Note: the PDK is modified. The flow below ran on ASAP7 with modified .lib files, in which the cells' delays, pin capacitances and power were randomly rescaled. The results are therefore not those of the original ASAP7. The other PDK files (.lef, .gds, wire RC) are unchanged.

===== config.mk =====
export PLATFORM = asap7
export DESIGN_NAME = sar_adc_seq
export DESIGN_NICKNAME = d
export VERILOG_FILES = /design/src/rtl/sar_adc_pkg.sv /design/src/rtl/sar_shift_out.sv /design/src/rtl/sar_adc_seq.sv
export SDC_FILE = /design/constraint.sdc
export NUM_CORES = 1
export LEC_CHECK = 0
export BC_NLDM_LIB_FILES = /design/modified/asap7sc7p5t_AO_RVT_FF_nldm_211120.lib /design/modified/asap7sc7p5t_INVBUF_RVT_FF_nldm_220122.lib /design/modified/asap7sc7p5t_OA_RVT_FF_nldm_211120.lib /design/modified/asap7sc7p5t_SIMPLE_RVT_FF_nldm_211120.lib /design/modified/asap7sc7p5t_SEQ_RVT_FF_nldm_220123.lib
export BUFFER_PORTS_ARGS = -buffer_cell BUFx4_ASAP7_75t_R
export CAP_MARGIN = 20
export CELL_PAD_IN_SITES_DETAIL_PLACEMENT = 0
export CELL_PAD_IN_SITES_GLOBAL_PLACEMENT = 1
export CORE_MARGIN = 1
export CORE_UTILIZATION = 49
export CORNER = BC
export DETAILED_ROUTE_END_ITERATION = 8
export HOLD_SLACK_MARGIN = 3.0
export PLACE_DENSITY_LB_ADDON = 0.1
export SETUP_SLACK_MARGIN = 50.0
export SYNTH_ARGS = -nofsm -noshare
export SYNTH_HDL_FRONTEND = slang
export SYNTH_SLANG_ARGS = --single-unit

===== constraint.sdc =====
# times in ps, capacitances in fF
create_clock -name clk -period 690 [get_ports clk]
set_input_delay 138 -clock clk [delete_from_list [all_inputs] [get_ports clk]]
set_output_delay 138 -clock clk [all_outputs]
set_load 5 [all_outputs]

===== src/rtl/sar_adc_pkg.sv =====
// Shared types and helpers for the SAR ADC scan controller.
package sar_adc_pkg;

  typedef enum logic [2:0] {
    IDLE,
    SAMPLE,
    CONVERT,
    LOAD,
    SHIFT
  } state_t;

  // Index width for n items, never narrower than one bit.
  function automatic int idx_width(input int n);
    return (n <= 1) ? 1 : $clog2(n);
  endfunction

endpackage


===== src/rtl/sar_shift_out.sv =====
// Parallel-load, MSB-first serialiser that produces DataMark while its bits are valid.
module sar_shift_out
  import sar_adc_pkg::*;
#(
  parameter int WIDTH = 8
) (
  input  logic             clk,
  input  logic             clr,
  input  logic             load_i,
  input  logic             shift_en_i,
  input  logic [WIDTH-1:0] data_i,
  output logic             mark_o,
  output logic             ser_o
);

  localparam int CNT_W = idx_width(WIDTH);

  logic [WIDTH-1:0] sreg_q;
  logic [CNT_W-1:0] left_q;
  logic             mark_q;
  logic             ser_q;

  // The MSB goes straight onto ser_q at load, so sreg_q only holds the remaining bits.
  always_ff @(posedge clk or posedge clr) begin
    if (clr) begin
      sreg_q <= '0;
      left_q <= '0;
      mark_q <= 1'b0;
      ser_q  <= 1'b0;
    end else if (load_i) begin
      sreg_q <= data_i << 1;
      ser_q  <= data_i[WIDTH-1];
      mark_q <= 1'b1;
      left_q <= CNT_W'(WIDTH - 1);
    end else if (shift_en_i && mark_q) begin
      if (left_q == '0) begin
        mark_q <= 1'b0;
        ser_q  <= 1'b0;
      end else begin
        ser_q  <= sreg_q[WIDTH-1];
        sreg_q <= sreg_q << 1;
        left_q <= left_q - 1'b1;
      end
    end
  end

  assign mark_o = mark_q;
  assign ser_o  = ser_q;

endmodule


===== src/rtl/sar_adc_seq.sv =====
// SAR ADC controller with round-robin multi-channel scan sequencer.
// Define SAR_ADC_SERIAL_EN to add the SHIFT state and MSB-first serial result output.
module sar_adc_seq
  import sar_adc_pkg::*;
#(
  parameter  int WIDTH         = 8,
  parameter  int CHANNELS      = 4,
  parameter  int SAMPLE_CYCLES = 2,
  localparam int CH_W          = idx_width(CHANNELS)
) (
  input  logic                clk,
  input  logic                clr,
  input  logic                Start,
  input  logic                Compare,
  input  logic [CHANNELS-1:0] ch_mask,
  output logic [WIDTH-1:0]    B,
  output logic [CH_W-1:0]     ch_sel,
  output logic                sample,
  output logic                busy,
  output logic                LoadReg,
  output logic [WIDTH-1:0]    result,
  output logic [CH_W-1:0]     result_ch,
  output logic                DataMark,
  output logic                SerialOutput
);

  localparam int MAXC  = (SAMPLE_CYCLES > WIDTH) ? SAMPLE_CYCLES : WIDTH;
  localparam int CNT_W = idx_width(MAXC);

  state_t              state_q;
  logic [CHANNELS-1:0] mask_q;
  logic [CH_W-1:0]     ch_q, res_ch_q;
  logic [CNT_W-1:0]    cnt_q;
  logic [WIDTH-1:0]    b_q, res_q;
  logic                sample_q, busy_q, load_q;

  logic [WIDTH-1:0]    bit_k, code_d;
  logic [CH_W-1:0]     nxt_ch, first_ch, go_ch;
  logic                nxt_found, first_found, chan_done, go_smp, relatch;

  always_comb begin
    bit_k  = WIDTH'(1) << cnt_q;
    code_d = Compare ? b_q : (b_q & ~bit_k);

    // Descending scan leaves the lowest qualifying index in place.
    nxt_found   = 1'b0;
    nxt_ch      = '0;
    first_found = 1'b0;
    first_ch    = '0;
    for (int i = CHANNELS - 1; i >= 0; i--) begin
      if (mask_q[i] && (i > int'(ch_q))) begin
        nxt_found = 1'b1;
        nxt_ch    = CH_W'(i);
      end
      if (ch_mask[i]) begin
        first_found = 1'b1;
        first_ch    = CH_W'(i);
      end
    end

`ifdef SAR_ADC_SERIAL_EN
    chan_done = (state_q == SHIFT) && (cnt_q == '0);
`else
    chan_done = (state_q == LOAD);
`endif

    go_smp  = 1'b0;
    go_ch   = first_ch;
    relatch = 1'b0;
    if ((state_q == IDLE) || (chan_done && !nxt_found)) begin
      go_smp  = Start && first_found;
      relatch = 1'b1;
    end else if (chan_done) begin
      go_smp = 1'b1;
      go_ch  = nxt_ch;
    end
  end

  always_ff @(posedge clk or posedge clr) begin
    if (clr) begin
      state_q  <= IDLE;
      mask_q   <= '0;
      ch_q     <= '0;
      cnt_q    <= '0;
      b_q      <= '0;
      res_q    <= '0;
      res_ch_q <= '0;
      sample_q <= 1'b0;
      busy_q   <= 1'b0;
      load_q   <= 1'b0;
    end else begin
      load_q <= 1'b0;
      case (state_q)
        SAMPLE: begin
          if (cnt_q == '0) begin
            state_q  <= CONVERT;
            sample_q <= 1'b0;
            cnt_q    <= CNT_W'(WIDTH - 1);
            b_q      <= {1'b1, {(WIDTH-1){1'b0}}};
          end else begin
            cnt_q <= cnt_q - 1'b1;
          end
        end
        CONVERT: begin
          if (cnt_q == '0) begin
            state_q  <= LOAD;
            load_q   <= 1'b1;
            res_q    <= code_d;
            res_ch_q <= ch_q;
            b_q      <= '0;
          end else begin
            b_q   <= code_d | (bit_k >> 1);
            cnt_q <= cnt_q - 1'b1;
          end
        end
`ifdef SAR_ADC_SERIAL_EN
        LOAD: begin
          state_q <= SHIFT;
          cnt_q   <= CNT_W'(WIDTH - 1);
        end
        SHIFT: cnt_q <= cnt_q - 1'b1;
`endif
        default: ;
      endcase

      // Scan decision overrides the per-state update at channel end and in IDLE.
      if ((state_q == IDLE) || chan_done) begin
        if (go_smp) begin
          state_q  <= SAMPLE;
          ch_q     <= go_ch;
          cnt_q    <= CNT_W'(SAMPLE_CYCLES - 1);
          sample_q <= 1'b1;
          busy_q   <= 1'b1;
          if (relatch) mask_q <= ch_mask;
        end else begin
          state_q <= IDLE;
          busy_q  <= 1'b0;
        end
      end
    end
  end

`ifdef SAR_ADC_SERIAL_EN
  sar_shift_out #(
    .WIDTH(WIDTH)
  ) u_shift (
    .clk       (clk),
    .clr       (clr),
    .load_i    (state_q == LOAD),
    .shift_en_i(state_q == SHIFT),
    .data_i    (res_q),
    .mark_o    (DataMark),
    .ser_o     (SerialOutput)
  );
`else
  assign DataMark     = 1'b0;
  assign SerialOutput = 1'b0;
`endif

  assign B         = b_q;
  assign ch_sel    = ch_q;
  assign sample    = sample_q;
  assign busy      = busy_q;
  assign LoadReg   = load_q;
  assign result    = res_q;
  assign result_ch = res_ch_q;

endmodule


===== asap7_excerpts/config.mk =====
# Excerpt of asap7/config.mk
# The design's config.mk overrides what is set with ?=.
export DONT_USE_CELLS          = *x1p*_ASAP7* *xp*_ASAP7*
export DONT_USE_CELLS          += SDF* ICG*
export IO_PLACER_H             ?= M4
export IO_PLACER_V             ?= M5
export MIN_ROUTING_LAYER       ?= M2
export MIN_CLK_ROUTING_LAYER   ?= M4
export MAX_ROUTING_LAYER       ?= M7

===== asap7_excerpts/tech.lef =====
# Excerpt of asap7/lef/asap7_tech_1x_201209.lef
LAYER M1
  TYPE ROUTING ;
  DIRECTION VERTICAL ;
  PITCH 0.036 ;
  WIDTH 0.018 ;
END M1
LAYER M2
  TYPE ROUTING ;
  DIRECTION HORIZONTAL ;
  WIDTH 0.018 ;
  PITCH 0.045 0.036 ;
END M2
LAYER M3
  TYPE ROUTING ;
  DIRECTION VERTICAL ;
  PITCH 0.036 ;
  WIDTH 0.018 ;
END M3
LAYER M4
  TYPE ROUTING ;
  DIRECTION HORIZONTAL ;
  PITCH 0.048 ;
  WIDTH 0.024 ;
END M4
LAYER M5
  TYPE ROUTING ;
  DIRECTION VERTICAL ;
  PITCH 0.048 ;
  WIDTH 0.024 ;
END M5
LAYER M6
  TYPE ROUTING ;
  DIRECTION HORIZONTAL ;
  PITCH 0.064 ;
  WIDTH 0.032 ;
END M6
LAYER M7
  TYPE ROUTING ;
  DIRECTION VERTICAL ;
  PITCH 0.064 ;
  WIDTH 0.032 ;
  TYPE ROUTING ;
  DIRECTION VERTICAL ;
END M7
# Excerpt of asap7/lef/asap7sc7p5t_28_R_1x_220121a.lef
SITE asap7sc7p5t
  CLASS CORE ;
  SIZE 0.054 BY 0.270 ;
END asap7sc7p5t

===== asap7_excerpts/setRC.tcl =====
# Excerpt of asap7/setRC.tcl
# kohm/um and fF/um, for estimates until the routed wires are extracted.
set_layer_rc -layer M2 -resistance 4.62311E-02 -capacitance 1.84542E-01
set_layer_rc -layer M3 -resistance 3.63251E-02 -capacitance 1.53955E-01
set_layer_rc -layer M4 -resistance 2.03083E-02 -capacitance 1.89434E-01
set_layer_rc -layer M5 -resistance 1.93005E-02 -capacitance 1.71593E-01
set_layer_rc -layer M6 -resistance 1.18619E-02 -capacitance 1.76146E-01
set_layer_rc -layer M7 -resistance 1.25311E-02 -capacitance 1.47030E-01
set_wire_rc -signal -resistance 3.23151E-02 -capacitance 1.73323E-01
set_wire_rc -clock -resistance 5.13971E-02 -capacitance 1.44549E-01

===== asap7_excerpts/modified/cells.lib =====
/* Modified .lib (not the original ASAP7 values) */
/* An excerpt, not the whole library; the values are the modified ones that the flow read. Cells:
   for some kinds of gate, the type with the most instances after synthesis of the first run. It
   also covers part of the worst setup path after synthesis of the first run. Some of that path's
   arcs have their delay table, with only the index points near the path's slews and loads. Where
   several tables fit an arc's edges, the slowest sets its delay; tables that set no delay on this
   path are left out. Further tables are examples, with their first few index points only. Units and
   nominal conditions, the same in each file, are given once. Everything else is left out. */
/* /design/modified/asap7sc7p5t_AO_RVT_FF_nldm_211120.lib (modified) */
library (asap7sc7p5t_AO_RVT_FF_nldm_211120) {
  delay_model : table_lookup;
  capacitive_load_unit (1,ff);
  leakage_power_unit : "1pW";
  time_unit : "1ps";
  voltage_unit : "1V";
  input_threshold_pct_fall : 50;
  input_threshold_pct_rise : 50;
  nom_voltage : 0.77;
  output_threshold_pct_fall : 50;
  output_threshold_pct_rise : 50;
  slew_lower_threshold_pct_fall : 10;
  slew_lower_threshold_pct_rise : 10;
  slew_upper_threshold_pct_fall : 90;
  slew_upper_threshold_pct_rise : 90;
  lu_table_template (delay_template_7x7_x1) {
    variable_1 : input_net_transition;
    variable_2 : total_output_net_capacitance;
  }
  power_lut_template (power_template_7x7_x1) {
    variable_1 : input_transition_time;
    variable_2 : total_output_net_capacitance;
  }
  cell (AO21x1_ASAP7_75t_R) {
    area : 0.08748;
    leakage_power () {
      value : 70.533;
    }
    pin (Y) {
      direction : output;
      function : "(A1 * A2) + (B)";
      internal_power () {
        related_pin : "B";
        when : "(!A1 * !A2)";
        rise_power (power_template_7x7_x1) {
          index_1 ("5, 10, 20");
          index_2 ("0.72, 1.44, 2.88");
          values ( \
            "0.184353, 0.193026, 0.200547", \
            "0.175501, 0.182638, 0.190423", \
            "0.170318, 0.176787, 0.185009" \
          );
        }
      }
    }
    pin (A1) {
      direction : input;
      capacitance : 0.539407;
      rise_capacitance : 0.539407;
      fall_capacitance : 0.532089;
    }
    pin (A2) {
      direction : input;
      capacitance : 0.551731;
      rise_capacitance : 0.551731;
      fall_capacitance : 0.551581;
    }
    pin (B) {
      direction : input;
      capacitance : 0.551983;
      rise_capacitance : 0.545332;
      fall_capacitance : 0.551983;
    }
  }
  cell (AO21x2_ASAP7_75t_R) {
    area : 0.10206;
    pin (Y) {
      direction : output;
      function : "(A1 * A2) + (B)";
      timing () {
        related_pin : "B";
        timing_sense : positive_unate;
        timing_type : combinational;
        when : "(!A1 * A2)";
        cell_rise (delay_template_7x7_x1) {
          index_1 ("20, 40");
          index_2 ("1.44, 2.88, 5.76");
          values ( \
            "24.7634, 28.3112, 34.623", \
            "30.2177, 33.8387, 40.233" \
          );
        }
      }
    }
    pin (A1) {
      direction : input;
      capacitance : 0.539082;
      rise_capacitance : 0.539082;
      fall_capacitance : 0.533229;
    }
    pin (A2) {
      direction : input;
      capacitance : 0.552935;
      rise_capacitance : 0.552869;
      fall_capacitance : 0.552935;
    }
    pin (B) {
      direction : input;
      capacitance : 0.553156;
      rise_capacitance : 0.546896;
      fall_capacitance : 0.553156;
    }
  }
}
/* /design/modified/asap7sc7p5t_INVBUF_RVT_FF_nldm_220122.lib (modified) */
library (asap7sc7p5t_INVBUF_RVT_FF_nldm_211120) {
  lu_table_template (delay_template_7x7_x1) {
    variable_1 : input_net_transition;
    variable_2 : total_output_net_capacitance;
  }
  power_lut_template (power_template_7x7_x1) {
    variable_1 : input_transition_time;
    variable_2 : total_output_net_capacitance;
  }
  cell (BUFx2_ASAP7_75t_R) {
    area : 0.0729;
    leakage_power () {
      value : 72.1922;
    }
    pin (Y) {
      direction : output;
      function : "A";
      timing () {
        related_pin : "A";
        timing_sense : positive_unate;
        timing_type : combinational;
        cell_rise (delay_template_7x7_x1) {
          index_1 ("5, 10, 20");
          index_2 ("1.44, 2.88");
          values ( \
            "15.1429, 17.872", \
            "16.9625, 19.6846", \
            "20.1871, 22.8922" \
          );
        }
      }
    }
    pin (A) {
      direction : input;
      capacitance : 0.721303;
      rise_capacitance : 0.721303;
      fall_capacitance : 0.720883;
    }
  }
  cell (INVx1_ASAP7_75t_R) {
    area : 0.04374;
    leakage_power () {
      value : 27.0714;
    }
    pin (Y) {
      direction : output;
      function : "!A";
      timing () {
        related_pin : "A";
        timing_sense : negative_unate;
        timing_type : combinational;
        cell_rise (delay_template_7x7_x1) {
          index_1 ("5, 10");
          index_2 ("0.72, 1.44");
          values ( \
            "7.61913, 10.5162", \
            "9.78734, 12.9832" \
          );
        }
      }
      internal_power () {
        related_pin : "A";
        rise_power (power_template_7x7_x1) {
          index_1 ("5, 10, 20");
          index_2 ("0.72, 1.44");
          values ( \
            "0.196704, 0.202587", \
            "0.189392, 0.192932", \
            "0.191946, 0.193329" \
          );
        }
      }
    }
    pin (A) {
      direction : input;
      capacitance : 0.738413;
      rise_capacitance : 0.738372;
      fall_capacitance : 0.738413;
    }
  }
}
/* /design/modified/asap7sc7p5t_OA_RVT_FF_nldm_211120.lib (modified) */
library (asap7sc7p5t_OA_RVT_FF_nldm_211120) {
  lu_table_template (delay_template_7x7_x1) {
    variable_1 : input_net_transition;
    variable_2 : total_output_net_capacitance;
  }
  cell (OA211x2_ASAP7_75t_R) {
    area : 0.11664;
    pin (Y) {
      direction : output;
      function : "(A1 * B * C) + (A2 * B * C)";
      timing () {
        related_pin : "C";
        timing_sense : positive_unate;
        timing_type : combinational;
        when : "(A1 * !A2 * B)";
        cell_rise (delay_template_7x7_x1) {
          index_1 ("20, 40");
          index_2 ("1.44, 2.88");
          values ( \
            "43.7543, 49.3714", \
            "47.8871, 53.6213" \
          );
        }
      }
    }
    pin (A1) {
      direction : input;
      capacitance : 0.492461;
      rise_capacitance : 0.488341;
      fall_capacitance : 0.492461;
    }
    pin (A2) {
      direction : input;
      capacitance : 0.519081;
      rise_capacitance : 0.518761;
      fall_capacitance : 0.519081;
    }
    pin (B) {
      direction : input;
      capacitance : 0.397685;
      rise_capacitance : 0.397685;
      fall_capacitance : 0.391565;
    }
    pin (C) {
      direction : input;
      capacitance : 0.407008;
      rise_capacitance : 0.407008;
      fall_capacitance : 0.399619;
    }
  }
  cell (OA21x2_ASAP7_75t_R) {
    area : 0.10206;
    leakage_power () {
      value : 63.9322;
    }
    pin (Y) {
      direction : output;
      function : "(A1 * B) + (A2 * B)";
      timing () {
        related_pin : "B";
        timing_sense : positive_unate;
        timing_type : combinational;
        when : "(A1 * !A2)";
        cell_rise (delay_template_7x7_x1) {
          index_1 ("10, 20, 40");
          index_2 ("1.44, 2.88, 5.76");
          values ( \
            "33.5919, 38.5885, 47.1713", \
            "37.1059, 42.0955, 50.6852", \
            "42.5575, 47.6772, 56.3949" \
          );
        }
      }
    }
    pin (A1) {
      direction : input;
      capacitance : 0.562705;
      rise_capacitance : 0.555209;
      fall_capacitance : 0.562705;
    }
    pin (A2) {
      direction : input;
      capacitance : 0.590126;
      rise_capacitance : 0.590126;
      fall_capacitance : 0.590063;
    }
    pin (B) {
      direction : input;
      capacitance : 0.579052;
      rise_capacitance : 0.579052;
      fall_capacitance : 0.572619;
    }
  }
}
/* /design/modified/asap7sc7p5t_SIMPLE_RVT_FF_nldm_211120.lib (modified) */
library (asap7sc7p5t_SIMPLE_RVT_FF_nldm_250407) {
  lu_table_template (delay_template_7x7) {
    variable_1 : input_net_transition;
    variable_2 : total_output_net_capacitance;
  }
  cell (AND2x2_ASAP7_75t_R) {
    area : 0.08748;
    cell_leakage_power : 68.5421;
    leakage_power () {
      value : 68.5421;
    }
    pin (Y) {
      direction : output;
      function : "(A * B)";
      timing () {
        related_pin : "A";
        timing_sense : positive_unate;
        timing_type : combinational;
        cell_rise (delay_template_7x7) {
          index_1 ("5, 10, 20");
          index_2 ("1.44, 2.88, 5.76");
          values ( \
            "28.0002, 32.7947, 41.0652", \
            "29.8692, 34.6591, 42.9187", \
            "33.2046, 38.0199, 46.3039" \
          );
        }
      }
    }
    pin (A) {
      direction : input;
      capacitance : 0.695598;
      rise_capacitance : 0.695598;
      fall_capacitance : 0.68171;
    }
    pin (B) {
      direction : input;
      capacitance : 0.709724;
      rise_capacitance : 0.708651;
      fall_capacitance : 0.709724;
    }
  }
  cell (NAND2x1_ASAP7_75t_R) {
    area : 0.08748;
    cell_leakage_power : 69.3717;
    leakage_power () {
      value : 69.3717;
    }
    pin (Y) {
      direction : output;
      function : "(!A) + (!B)";
    }
    pin (A) {
      direction : input;
      capacitance : 0.949502;
      rise_capacitance : 0.949502;
      fall_capacitance : 0.919873;
    }
    pin (B) {
      direction : input;
      capacitance : 0.950884;
      rise_capacitance : 0.949467;
      fall_capacitance : 0.950884;
    }
  }
  cell (NAND2x2_ASAP7_75t_R) {
    area : 0.1458;
    pin (Y) {
      direction : output;
      function : "(!A) + (!B)";
      timing () {
        related_pin : "B";
        timing_sense : negative_unate;
        timing_type : combinational;
        cell_rise (delay_template_7x7) {
          index_1 ("20, 40, 80");
          index_2 ("2.88, 5.76");
          values ( \
            "16.4653, 22.1209", \
            "21.7208, 29.1443", \
            "29.4618, 39.209" \
          );
        }
      }
    }
    pin (A) {
      direction : input;
      capacitance : 1.8472;
      rise_capacitance : 1.8472;
      fall_capacitance : 1.79185;
    }
    pin (B) {
      direction : input;
      capacitance : 1.95515;
      rise_capacitance : 1.9518;
      fall_capacitance : 1.95515;
    }
  }
  cell (NOR2x1_ASAP7_75t_R) {
    area : 0.08748;
    cell_leakage_power : 37.157;
    leakage_power () {
      value : 37.157;
    }
    pin (Y) {
      direction : output;
      function : "(!A * !B)";
      timing () {
        related_pin : "A";
        timing_sense : negative_unate;
        timing_type : combinational;
        cell_rise (delay_template_7x7) {
          index_1 ("5, 10");
          index_2 ("0.72, 1.44");
          values ( \
            "10.0221, 12.8124", \
            "11.8222, 14.7016" \
          );
        }
      }
    }
    pin (A) {
      direction : input;
      capacitance : 1.06765;
      rise_capacitance : 1.0317;
      fall_capacitance : 1.06765;
    }
    pin (B) {
      direction : input;
      capacitance : 1.08211;
      rise_capacitance : 1.08211;
      fall_capacitance : 1.08019;
    }
  }
  cell (OR3x1_ASAP7_75t_R) {
    area : 0.08748;
    cell_leakage_power : 61.1576;
    leakage_power () {
      value : 61.1576;
    }
    pin (Y) {
      direction : output;
      function : "(A) + (B) + (C)";
    }
    pin (A) {
      direction : input;
      capacitance : 0.673306;
      rise_capacitance : 0.673306;
      fall_capacitance : 0.672041;
    }
    pin (B) {
      direction : input;
      capacitance : 0.631583;
      rise_capacitance : 0.619504;
      fall_capacitance : 0.631583;
    }
    pin (C) {
      direction : input;
      capacitance : 0.665656;
      rise_capacitance : 0.652158;
      fall_capacitance : 0.665656;
    }
  }
  cell (OR4x1_ASAP7_75t_R) {
    area : 0.10206;
    pin (Y) {
      direction : output;
      function : "(A) + (B) + (C) + (D)";
      timing () {
        related_pin : "D";
        timing_sense : positive_unate;
        timing_type : combinational;
        cell_fall (delay_template_7x7) {
          index_1 ("5, 10");
          index_2 ("0.72, 1.44, 2.88, 5.76");
          values ( \
            "50.4453, 56.1431, 65.463, 81.1517", \
            "52.0194, 57.713, 67.023, 82.7103" \
          );
        }
      }
    }
    pin (A) {
      direction : input;
      capacitance : 0.676638;
      rise_capacitance : 0.676638;
      fall_capacitance : 0.675041;
    }
    pin (B) {
      direction : input;
      capacitance : 0.632054;
      rise_capacitance : 0.620208;
      fall_capacitance : 0.632054;
    }
    pin (C) {
      direction : input;
      capacitance : 0.630704;
      rise_capacitance : 0.617656;
      fall_capacitance : 0.630704;
    }
    pin (D) {
      direction : input;
      capacitance : 0.649356;
      rise_capacitance : 0.63517;
      fall_capacitance : 0.649356;
    }
  }
  cell (TIEHIx1_ASAP7_75t_R) {
    area : 0.04374;
    cell_leakage_power : 0.544853;
    leakage_power () {
      value : 0.544853;
    }
    pin (H) {
      direction : output;
      function : "1";
    }
  }
  cell (XNOR2x2_ASAP7_75t_R) {
    area : 0.16038;
    cell_leakage_power : 98.7936;
    leakage_power () {
      value : 98.7936;
    }
    pin (Y) {
      direction : output;
      function : "(A * B) + (!A * !B)";
      timing () {
        related_pin : "A";
        timing_sense : non_unate;
        timing_type : combinational;
        cell_rise (delay_template_7x7) {
          index_1 ("5, 10");
          index_2 ("1.44, 2.88");
          values ( \
            "35.6647, 39.5646", \
            "37.652, 41.5612" \
          );
        }
      }
    }
    pin (A) {
      direction : input;
      capacitance : 1.13635;
      rise_capacitance : 1.12962;
      fall_capacitance : 1.13635;
    }
    pin (B) {
      direction : input;
      capacitance : 1.06506;
      rise_capacitance : 1.06506;
      fall_capacitance : 0.964128;
    }
  }
}
/* /design/modified/asap7sc7p5t_SEQ_RVT_FF_nldm_220123.lib (modified) */
library (asap7sc7p5t_SEQ_RVT_FF_nldm_220123) {
  lu_table_template (delay_template_7x7) {
    variable_1 : input_net_transition;
    variable_2 : total_output_net_capacitance;
  }
  power_lut_template (passive_power_template_7x1) {
    variable_1 : input_transition_time;
  }
  cell (DFFASRHQNx1_ASAP7_75t_R) {
    area : 0.37908;
    leakage_power () {
      value : 122.029;
    }
    pin (QN) {
      direction : output;
      function : "IQN";
      timing () {
        related_pin : "CLK";
        timing_sense : non_unate;
        timing_type : rising_edge;
        cell_rise (delay_template_7x7) {
          index_1 ("5, 10");
          index_2 ("0.72, 1.44");
          values ( \
            "62.8046, 68.8089", \
            "65.3803, 71.4017" \
          );
        }
      }
    }
    pin (CLK) {
      direction : input;
      capacitance : 0.573593;
      rise_capacitance : 0.573593;
      fall_capacitance : 0.573372;
      internal_power () {
        when : "(!D * !RESETN * !SETN * !QN)";
        rise_power (passive_power_template_7x1) {
          index_1 ("5, 10");
          values ( \
            "0.431505, 0.425261" \
          );
        }
      }
    }
    pin (D) {
      direction : input;
      capacitance : 0.710709;
      rise_capacitance : 0.710709;
      fall_capacitance : 0.707383;
    }
    pin (RESETN) {
      direction : input;
      capacitance : 0.915316;
      rise_capacitance : 0.915316;
      fall_capacitance : 0.912345;
    }
    pin (SETN) {
      direction : input;
      capacitance : 1.32748;
      rise_capacitance : 1.32481;
      fall_capacitance : 1.32748;
    }
    ff (IQN,IQNN) {
      clear : "!SETN";
      clocked_on : "CLK";
      next_state : "!D";
      preset : "!RESETN";
    }
  }
}

# results with the modified .lib
**Cells and area after synthesis of the first run, for the excerpt's cell types**

Instances and area:

| library cell | number | area of all instances (um^2) |
|---|---|---|
| INVx1 | 35 | 1.531 |
| DFFASRHQNx1 | 31 | 11.751 |
| AO21x1 | 20 | 1.750 |
| OA21x2 | 14 | 1.429 |
| NAND2x1 | 12 | 1.050 |
| AND2x2 | 6 | 0.525 |
| OR3x1 | 5 | 0.437 |
| BUFx2 | 5 | 0.364 |
| OA211x2 | 4 | 0.467 |
| OR4x1 | 3 | 0.306 |
| NOR2x1 | 3 | 0.262 |
| XNOR2x2 | 1 | 0.160 |
| NAND2x2 | 1 | 0.146 |
| AO21x2 | 1 | 0.102 |
| TIEHIx1 | 1 | 0.044 |
| types not in the excerpt (23) | 47 | 5.876 |
| all cells | 189 | 26.200 |

**Worst setup path after synthesis of the first run, arc by arc**

No wires, ideal clock.

- Path type: input port to flip-flop
- Input arrival: 138.0 ps

Arc by arc:

| library cell | timing arc | transitions | input slew (ps) | fanout | load capacitance (fF) | cell delay (ps) |
|---|---|---|---|---|---|---|
| OR4x1 | D -> Y | fall -> fall | 0.0 | 1 | 1.96 | 57.9 |
| NAND2x2 | B -> Y | fall -> rise | 32.1 | 5 | 4.09 | 22.5 |
| AO21x2 | B -> Y | rise -> rise | 26.5 | 4 | 2.63 | 29.5 |
| OA21x2 | B -> Y | rise -> rise | 19.6 | 4 | 3.61 | 44.1 |
| OA211x2 | C -> Y | rise -> rise | 30.7 | 1 | 0.71 | 43.1 |

- Data arrival time: 335.1 ps
- Data required time: 663.7 ps
- Slack: 328.6 ps

# results with the modified .lib
==> summary.md, run 1 <==
| Metric | Value |
|---|---|
| Final core occ | `63.52%` |
| Die W | `roughly 9.3 um` |
| Setup Crit Path Kind | `flip-flop to flip-flop` |
| Setup violations, final | `0` |
| FF+latch count, synth | `31` |
| Setup repair bufs after CTS | `0` |
| Share of layout cells above drive strength 1 | `a little under a third` |
| WP data required | `717 ps` |
| Die area | `approximately 87 um^2` |
| Area Overhead vs Synth | `23.15%` |
| Clk_skew | `slightly above 4 ps` |
| Synth area leaders | `DFFASRHQNx1, AO21x1, INVx1` |
| WL M4 | `between 40 and 50 um` |
| First-pass GRT wire length | `~790 um` |
| Largest area contributor in the netlist | `DFFASRHQNx1` |
| Hold Path Sink | `busy$_DFFE_PP0P_` |
| Routed wl M3 | `235 um` |
| Clk Latency, worst-skew pair | `roughly 48 ps` |
| Final Hold Viols | `0` |
| Routed WL | `around 480 um` |
| Min Tclk post-route | `399.4 ps` |
| Initial Util | `between 50% and 60%` |
| Worst r2r src | `state_q[1]$_DFFE_PP0P_` |
| Fin area | `32.27 um^2` |
| Routability congestion estimate | `about 0.52` |
| Setup_tns | `0 ps` |
| Final antenna-violating net count | `0` |
| Status | `finished clean` |
| Clk slew on worst S/H paths | `between 20 and 30 ps` |
| Core Rows | `26` |
| Worst Path Arrival | `roughly 430 ps` |
| Pleak | `about 0.012 uW` |
| Maximum vdd drop | `between 2000 and 3000 uV` |
| Post-synthesis sequential area ratio | `between 40% and 50%` |
| Routed vias | `about 1,900` |
| Tcrit/Tclk final | `between 50% and 60%` |
| PortBufs | `30` |
| Gate Count Post-Synth | `between 150 and 200` |
| DP Wirelength | `roughly 370 um` |
| Worst Tran Pin Value | `about 160 ps` |
| Highest Signal Layer | `M5` |
| Root Driver | `BUFx2` |
| Total Routing Usage GR | `around 7.0%` |
| Routed WL per cell | `about 1.6 um` |
| Top_reg_cell synth | `DFFASRHQNx1` |
| Drt pass-1 iters | `4` |
| Critical path startpoint category | `flip-flop` |
| Top-Level Pins | `33` |
| Fmax | `about 2500 MHz` |
| RSZ-0062 raised after global routing | `false` |
| RR Endpoint | `result[6]$_DFFE_PP0P_` |
| Pin count of the biggest net entering global routing | `32` |
| Crit end category | `flip-flop` |
| DRT M2 WL | `179 um` |
| Ys Warns | `1` |
| Setup WS pre-CTS | `about 300 ps` |
| Clock sink total | `31` |
| Die H | `about 9.3 um` |
| Post-synth top cells | `INVx1, DFFASRHQNx1, AO21x1, OA21x2, NAND2x1` |
| HP Start | `busy$_DFFE_PP0P_` |
| Core Box Area | `50.80 um^2` |
| Post-synth cell types | `38` |
| Worst Setup Slack, final | `slightly below 300 ps` |
| Total grt overflow | `0` |
| Async set-reset flop share out of synthesis | `100.0%` |
| Synthesized area | `approximately 26 um^2` |
| First-iteration detailed-routing DRC count | `38` |
| Number of global-route vias before repair | `approximately 1,700` |
| R2R depth | `6` |
| Antenna Cells | `0` |
| Num CTS Buffers | `5` |
| CTS tree | `built` |
| Critical path peak fanout | `14` |
| Slew Limit Fails | `0` |
| Clock tree buffer depth | `2` |
| Avg Cell Area, Syn | `0.1386 um^2` |
| Cell area power density | `16,560 mW/mm^2` |
| DRC errors left | `0` |
| Hold_ws | `between 70 and 80 ps` |
| Max cap viols | `0` |
| Slew margin rel. | `about 51%` |
| Share of the synthesized area in the top cell type | `around 45%` |
| Most common cell in the netlist | `INVx1` |
| CTS resizes | `0` |
| WHS Path Cells | `1` |
| Post-Place Cell Area | `between 30 and 40 um^2` |
| Reg-to-reg slack, setup | `a little under 300 ps` |
| Final nets | `approximately 260` |
| Vias per Instance | `6.182` |
| Hold_buf cts | `0` |
| H-Tree Level Count | `2` |
| Type of the most critical hold path | `flip-flop to flip-flop` |
## through the flow
stage	total power (uW)	std cells
global placement	467.2	294
floorplan	402.8	220
global route	550.1	302
finish	534.4	302
detailed placement	468.5	294
CTS	536.2	302
## cell type report
class	instances	area, um^2
sequential	31	11.75
clock buffer	7	0.7727
fill	294	18.53
tap	52	1.516
timing repair buffer	31	3.149
clock inverter	1	0.07290
inverter	36	1.618
tie	33	1.443
multi-input combinational	111	11.94
## worst max path at each step
| stage | slack [ps] | end | start | depth (start not counted) |
|---|---|---|---|---|
| floorplan | 329 | cnt_q[1]$_DFF_PP0_ | ch_mask[0] | 5 |
| global placement | 296 | cnt_q[1]$_DFF_PP0_ | ch_mask[3] | 6 |
| detailed placement | 295 | cnt_q[1]$_DFF_PP0_ | ch_mask[3] | 6 |
| CTS | 292 | result[6]$_DFFE_PP0P_ | state_q[1]$_DFFE_PP0P_ | 6 |
| global route | 275 | result[2]$_DFFE_PP0P_ | state_q[1]$_DFFE_PP0P_ | 6 |
| finish | 291 | result[6]$_DFFE_PP0P_ | state_q[1]$_DFFE_PP0P_ | 6 |
## logic make-up (layout without fill, tap and decap cells)
family,after synthesis,after routing,share of synthesized area (%)
compound gates,66,66,28.99
xor+xnor,1,1,0.6121
buf+inv,45,75,9.238
flops,31,31,44.85
other cells,2,33,0.3339
simple gates,44,44,15.97
## worst max-delay path, cell delays in order (launching register included)
cell and delay (ps):
DFFASRHQNx1 143, INVx1 41, AND2x2 63, NAND2x1 42
INVx4 33, NAND2x1 18, OA21x2 36
## placed cells by master (no fill, tap or decap), types with 2 or more instances in the layout
master and instances:
AND2x2 6, AND3x1 6, AO211x2 3, AO21x1 20
AOI21x1 5, BUFx2 5, BUFx4 30, DFFASRHQNx1 31
INVx1 35, NAND2x1 12, NOR2x1 3, OA211x2 4
OA21x2 14, OAI21x1 9, OAI22x1 4, OR2x2 2
OR3x1 5, OR4x1 3, TIEHIx1 31, TIELOx1 2
## flip-flops by register name, summed over array words and instances (netlist names)
signal,cells
cnt_q,3
LoadReg,1
result,8
B,8
ch_sel,2
busy,1
mask_q,3
state_q,2
result_ch,2
sample,1
## routing by layer
metal  vias to the layer above  track usage, %
M7                           -               0
M6                           0               0
M5                           0           2.154
M4                          25           2.438
M3                         119           13.93
M2                        1007           15.86
M1                         716               -
## power breakdown
group	internal [uW]	leakage, uW	switching (uW)
logic	171	0.00906	121
clock network	42.3	0.000537	27.3
registers	136	0.00224	37.0
Power figures use the tool's default switching activity.
==> run 2: changes to the inputs <==
--- a/config.mk
+++ b/config.mk
@@ -11,7 +11,7 @@
 export CELL_PAD_IN_SITES_DETAIL_PLACEMENT = 0
 export CELL_PAD_IN_SITES_GLOBAL_PLACEMENT = 1
 export CORE_MARGIN = 1
-export CORE_UTILIZATION = 49
+export CORE_UTILIZATION = 41
 export CORNER = BC
 export DETAILED_ROUTE_END_ITERATION = 8
 export HOLD_SLACK_MARGIN = 3.0
==> constraint.sdc (replaced) <==
# times in ps, capacitances in fF
create_clock -name clk -period 340 [get_ports clk]
set_input_delay 68 -clock clk [delete_from_list [all_inputs] [get_ports clk]]
set_output_delay 68 -clock clk [all_outputs]
set_load 5 [all_outputs]
# results with the modified .lib
==> summary.md, run 2 (synthesis results as in run 1) <==
| Metric | Value |
|---|---|
| Status | `finished clean` |
| Family with the most delay on the worst path | `compound AO/OA/AOI/OAI gates` |
| First-iteration detailed-routing DRC count | `27 (-29%)` |
| Num CTS Buffers | `5 (unchanged)` |
| P_sw | `396.7 uW (+110%)` |
| Crit path cell chain | `BUFx3, NOR2x2, OAI21x1, AOI21x1, OA21x2, OA211x2` |
| RSZ-0062 raised after global routing | `true` |
| Top-Level Pins | `33 (unchanged)` |
| Final nets | `282 (+9.7%)` |
| Pleak | `0.01448 uW (+22%)` |
| Sw frac | `33.51% (-1.2 points)` |
| Clock sink total | `31 (unchanged)` |
| Die area | `99.86 um^2 (+15%)` |
| Hold_buf cts | `0 (unchanged)` |
| Core Rows | `29 (+12%)` |
| Vias per Instance | `5.847 (-5.4%)` |
| Maximum vdd drop | `5582 uV (+100%)` |
| Most frequent cells in the layout | `INVx1, DFFASRHQNx1, TIEHIx1` |
| Placed Instances | `307 (+4.4%)` |
| Crit end category | `flip-flop` |
| Share of power burned in registers | `26.7% (-5.7 points)` |
| Final antenna-violating net count | `0 (unchanged)` |
| Die W | `9.993 um (+7.3%)` |
| DP Wirelength | `383.5 um (+4.2%)` |
| Max cap viols | `0 (unchanged)` |
| Register area | `11.75 um^2 (unchanged)` |
| Buf/Inv on CP | `1 (-1)` |
| Clock tree buffer depth | `2 (unchanged)` |
| Routed wl M3 | `248 um (+5.5%)` |
| Worst Path Arrival | `331 ps (-95 ps)` |
| Routability congestion estimate | `0.5447 (+4.7%)` |
| Hold_ws | `38.13 ps (-32.39 ps)` |
| Final Hold Viols | `0 (unchanged)` |
| Clock group share of total power | `11.1% (-1.9 points)` |
| Multi-input logic area | `12.39 um^2 (+3.8%)` |
| Pin count of the biggest net entering global routing | `19 (-41%)` |
| Antenna Cells | `0 (unchanged)` |
| Type of the most critical hold path | `input port to async pin` |
| DRT M2 WL | `197 um (+10%)` |
| Root Driver | `BUFx2` |
| Clk_skew | `3.694 ps (-0.4399 ps)` |
| Area Overhead vs Synth | `33.95%` |
| Routed WL | `511 um (+7.1%)` |
| Setup Crit Path Kind | `flip-flop to flip-flop` |
| Number of global-route vias before repair | `1,800 (+4.9%)` |
| Worst Tran Pin Value | `138.2 ps (-17.99 ps)` |
| Critical path startpoint category | `flip-flop` |
| Routed WL per cell | `1.535 um (-2.8%)` |
| Setup violations, final | `0 (unchanged)` |
| DRC errors left | `0 (unchanged)` |
| CP max stage delay | `82 ps (-61 ps)` |
| Internal | `787.0 uW (+130%)` |
| Core Box Area | `62.15 um^2 (+22%)` |
| Slew Limit Fails | `0 (unchanged)` |
| Total grt overflow | `0 (unchanged)` |
| Slew margin rel. | `56.82% (+5.6 points)` |
| Clk slew on worst S/H paths | `28 ps (about the same)` |
| Share of layout cells above drive strength 1 | `39.64% (+8.0 points)` |
| Die H | `9.993 um (+7.3%)` |
| H-Tree Level Count | `2 (unchanged)` |
| Tcrit/Tclk final | `89.05% (+31 points)` |
| Setup_tns | `0 ps (unchanged)` |
| First-pass GRT wire length | `855 um (+8.6%)` |
| Drt pass-1 iters | `3 (-1)` |
| Min Tclk post-route | `302.8 ps (-96.66 ps)` |
| Final instance count without filler cells | `333 (+10%)` |
| Fmax | `3303 MHz (+32%)` |
| Routed vias | `1,947 (+4.3%)` |
| Commonest non-fill, non-tap cell in the layout | `INVx1` |
| Logic gate share of total power | `62.2% (+7.6 points)` |
| Clk Latency, worst-skew pair | `47 ps (about the same)` |
| Critical path peak fanout | `4 (-10)` |
| PortBufs | `30 (unchanged)` |
| Cell area power density | `33,730 mW/mm^2 (+100%)` |
| Fillcell total | `383 (+30%)` |
| Crit-path slowest cell | `DFFASRHQNx1` |
| CTS tree | `built` |
| Initial Util | `42.15% (-9.4 points)` |
| Total Routing Usage GR | `6.744% (-0.28 points)` |
| WL M4 | `49 um (+2.1%)` |
| WP data required | `368 ps (-348 ps)` |
[run 2: path summary, 6_finish.rpt]
path,from,cells past startpoint,slack [ps],endpoint
worst max-delay path,state_q[0]$_DFFE_PP0P_,6,37,cnt_q[1]$_DFF_PP0_
worst min-delay path,clr,2,38,result[6]$_DFFE_PP0P_
worst max register to register,state_q[0]$_DFFE_PP0P_,6,37,cnt_q[1]$_DFF_PP0_
worst min register to register,sample$_DFF_PP0_,1,70,sample$_DFF_PP0_
max in group asynchronous,clr,3,211,cnt_q[0]$_DFF_PP0_
min in group clk,ch_mask[3],3,59,mask_q[3]$_DFFE_PP0P_
[run 2: what timing repair did]
| item | 4_1_cts | 5_1_grt |
|---|---|---|
| pin swaps | 8 | 3 |
| cloned | 1 | 0 |
| endpoints found under the setup margin | 26 | 23 |
| setup buffers | 16 | 1 |
| gates resized for setup | 3 | 3 |
[run 2: per-layer routing]
metal	GRT usage, %	vias to the layer above	part of all wire, %
M2	15.59	1058	39
M1	-	766	-
M4	2.506	18	9.6
M5	1.885	0	2.9
M6	0	0	0
M3	12.92	105	49
M7	0	-	0
[run 2: cell type report]
type | instances | share of cell area [%]
clock buffer | 8 | 2.243
multi-input combinational | 111 | 35.31
inverter | 36 | 4.653
timing repair inverter | 1 | 0.2493
timing repair buffer | 55 | 15.12
tap | 58 | 4.819
sequential | 31 | 33.49
tie | 33 | 4.113
[run 2: worst reg2reg max path, stage by stage, from the launching register on]
cell         delay [ps]
DFFASRHQNx1          82
BUFx3                28
NOR2x2               14
OAI21x1              27
AOI21x1              36
OA21x2               53
OA211x2              44
[run 2: metrics by stage]
step	instance area [um^2]	total power (uW)	setup slack, ps	utilization [%]
after floorplan	27.88	825.8	30.89	-
after global placement	32.47	979.8	11.61	52.24
after detailed placement	32.47	979.4	8.773	52.24
after CTS	34.92	1184	37.05	56.18
after global routing	35.09	1218	28.49	56.46
final	35.09	1184	37.24	56.46
[run 2: power groups by stage]
stage,Combinational [uW],Sequential (uW),Clock (uW)
CTS,735,316,133
detailed placement,649,330,0
global route,762,319,137
global placement,650,330,0
finish,737,316,131
floorplan,502,324,0
==> run 3: changes to the inputs <==
--- a/config.mk
+++ b/config.mk
@@ -10,12 +10,13 @@
 export CAP_MARGIN = 20
 export CELL_PAD_IN_SITES_DETAIL_PLACEMENT = 0
 export CELL_PAD_IN_SITES_GLOBAL_PLACEMENT = 1
-export CORE_MARGIN = 1
+export CORE_MARGIN = 3
 export CORE_UTILIZATION = 41
 export CORNER = BC
 export DETAILED_ROUTE_END_ITERATION = 8
 export HOLD_SLACK_MARGIN = 3.0
 export PLACE_DENSITY_LB_ADDON = 0.1
+export RECOVER_POWER = 25
 export SETUP_SLACK_MARGIN = 50.0
 export SYNTH_ARGS = -nofsm -noshare
 export SYNTH_HDL_FRONTEND = slang
# results with the modified .lib
==> summary.md, run 3 (synthesis results as in run 1) <==
| Metric | Value |
|---|---|
| Core Rows | `28 (-3.4%)` |
| Crit end category | `flip-flop` |
| Slew margin rel. | `56.47% (-0.35 points)` |
| PortBufs | `30 (unchanged)` |
| Clk_skew | `4.215 ps (+0.5210 ps)` |
| Final antenna-violating net count | `0 (unchanged)` |
| Clk Latency, worst-skew pair | `47 ps (about the same)` |
| Die W | `13.99 um (+40%)` |
| Logic gate share of total power | `62.4% (+0.2 points)` |
| Die area | `195.8 um^2 (+96%)` |
| Initial Util | `43.66% (+1.5 points)` |
| Crit-path slowest cell | `DFFASRHQNx1` |
| Hold_ws | `49.22 ps (+11.08 ps)` |
| Routed vias | `1,954 (+0.36%)` |
| Root Driver | `BUFx2` |
| Worst Tran Pin Value | `139.3 ps (+1.109 ps)` |
| First-pass GRT wire length | `935 um (+9.4%)` |
| RSZ-0062 raised after global routing | `true` |
| Pleak | `0.01452 uW (+0.28%)` |
| Top-Level Pins | `33 (unchanged)` |
| Total Routing Usage GR | `3.757% (-3.0 points)` |
| Clock group share of total power | `11.3% (+0.2 points)` |
| Reg-to-reg slack, setup | `38 ps (about the same)` |
| Worst r2r src | `cnt_q[1]$_DFF_PP0_` |
| Critical path startpoint category | `flip-flop` |
| Final core occ | `58.53% (+2.1 points)` |
| H-Tree Level Count | `2 (unchanged)` |
| DP Wirelength | `452.7 um (+18%)` |
| Antenna Cells | `0 (unchanged)` |
| Setup_tns | `0 ps (unchanged)` |
| Share of layout cells above drive strength 1 | `39.64% (unchanged)` |
| Setup violations, final | `0 (unchanged)` |
| Final instance count without filler cells | `331 (-0.60%)` |
| R2R depth | `4 (-2)` |
| Routability congestion estimate | `0.5564 (+2.1%)` |
| RR Endpoint | `B[5]$_DFFE_PP0P_` |
| Worst Setup Slack, final | `37.83 ps (+0.5922 ps)` |
| Cell area power density | `34,090 mW/mm^2 (+1.1%)` |
| Min Tclk post-route | `302.2 ps (-0.5922 ps)` |
| Share of power burned in registers | `26.2% (-0.5 points)` |
| CTS tree | `built` |
| Area Overhead vs Synth | `34.06% (about the same)` |
| Die H | `13.99 um (+40%)` |
| Routed WL per cell | `1.801 um (+17%)` |
| Internal | `797.0 uW (+1.3%)` |
| Vias per Instance | `5.903 (+0.97%)` |
| Drt pass-1 iters | `4 (+1)` |
| Crit path cell chain | `AND3x4, OR3x2, AO221x1, OAI21x1` |
| Setup WS pre-CTS | `13.01 ps (+4.241 ps)` |
| Type of the most critical hold path | `input port to async pin` |
| Most frequent cells in the layout | `INVx1, DFFASRHQNx1, TIEHIx1` |
| Fmax | `3309 MHz (+0.20%)` |
| First-iteration detailed-routing DRC count | `74 (+170%)` |
| Worst Path Arrival | `327 ps (-4 ps)` |
| Routed WL | `596 um (+17%)` |
| Hold_buf cts | `0 (unchanged)` |
| CP max stage delay | `94 ps (+12 ps)` |
| Critical path peak fanout | `4 (unchanged)` |
| Clk slew on worst S/H paths | `27 ps (about the same)` |
| Tcrit/Tclk final | `88.87% (-0.17 points)` |
| WP data required | `365 ps (-4 ps)` |
| Status | `finished clean` |
| Max cap viols | `0 (unchanged)` |
| DRC errors left | `0 (unchanged)` |
| Clock tree buffer depth | `2 (unchanged)` |
| P_sw | `400.4 uW (+0.93%)` |
| Commonest non-fill, non-tap cell in the layout | `INVx1` |
| Number of global-route vias before repair | `1,856 (+3.1%)` |
| Total grt overflow | `0 (unchanged)` |
| Slew Limit Fails | `0 (unchanged)` |
| Num CTS Buffers | `5 (unchanged)` |
| Clock sink total | `31 (unchanged)` |
| Placed Instances | `306 (-0.33%)` |
| Maximum vdd drop | `6109 uV (+9.5%)` |
| Final Hold Viols | `0 (unchanged)` |
| Setup Crit Path Kind | `flip-flop to flip-flop` |
| Final nets | `283 (+0.35%)` |
| Pin count of the biggest net entering global routing | `32 (+13)` |
| Sw frac | `33.44% (-0.073 points)` |
| Core Box Area | `60.01 um^2 (-3.4%)` |
[run 3: cell types whose count changed in the layout (fill, tap and decap cells not counted)]
cell,delta
BUFx12,+1
BUFx3,-1
BUFx6f,+1
BUFx8,-1
INVx2,+1
INVx4,-1
[run 3: per-stage QoR]
stage	cell area, um^2	total power [uW]
2_1_floorplan	27.88	825.8
3_3_place_gp	32.50	990.5
3_5_place_dp	32.50	990.5
4_1_cts	34.73	1188
5_1_grt	35.12	1234
6_report	35.12	1197
[run 3: worst max path at each step]
stage	startpoint	to	slack [ps]	depth (start not counted)
finish	cnt_q[1]$_DFF_PP0_	B[5]$_DFFE_PP0P_	38	4
global route	state_q[0]$_DFFE_PP0P_	cnt_q[1]$_DFF_PP0_	27	7
CTS	state_q[0]$_DFFE_PP0P_	cnt_q[1]$_DFF_PP0_	34	7
detailed placement	state_q[0]$_DFFE_PP0P_	cnt_q[1]$_DFF_PP0_	13	6
global placement	state_q[0]$_DFFE_PP0P_	cnt_q[1]$_DFF_PP0_	12	6
floorplan	state_q[0]$_DFFE_PP0P_	cnt_q[1]$_DFF_PP0_	31	6
[run 3: final cells by class]
type	count	area, um^2
tie	33	1.443
sequential	31	11.75
timing repair buffer	56	5.438
timing repair inverter	1	0.05832
clock buffer	7	0.7727
multi-input combinational	111	12.39
inverter	36	1.633
tap	56	1.633
fill	353	24.89
[run 3: per-layer routing]
metal  GRT usage [%]  up-vias  wire length [um]
M7                 0        -                 0
M6                 0        0                 0
M5             1.145        0                20
M4             1.932       22                59
M3             7.377       87               289
M2             7.829     1078               226
M1                 -      767                 -
[run 3: power groups by stage]
stage	combinational [uW]	sequential, uW	clock (uW)
2_1_floorplan	502	324	0
3_3_place_gp	661	329	0
3_5_place_dp	660	330	0
4_1_cts	735	315	138
5_1_grt	775	318	141
6_report	748	314	136
[run 3: timing repair]
| item | 4_1_cts | 5_1_grt |
|---|---|---|
| setup buffers | 13 | 4 |
| endpoints found under the setup margin | 26 | 25 |
| resized for setup | 4 | 1 |
| cloned | 1 | 0 |
| hold endpoints to repair | 0 | 0 |
| pin swaps | 12 | 4 |
[run 3: critical path: cells and delay by family (launching register included)]
family / cells / cell delay (ps)
AOI/OAI and AO/OA: 2 / 60
and+or+nand+nor: 2 / 125
DFF: 1 / 94
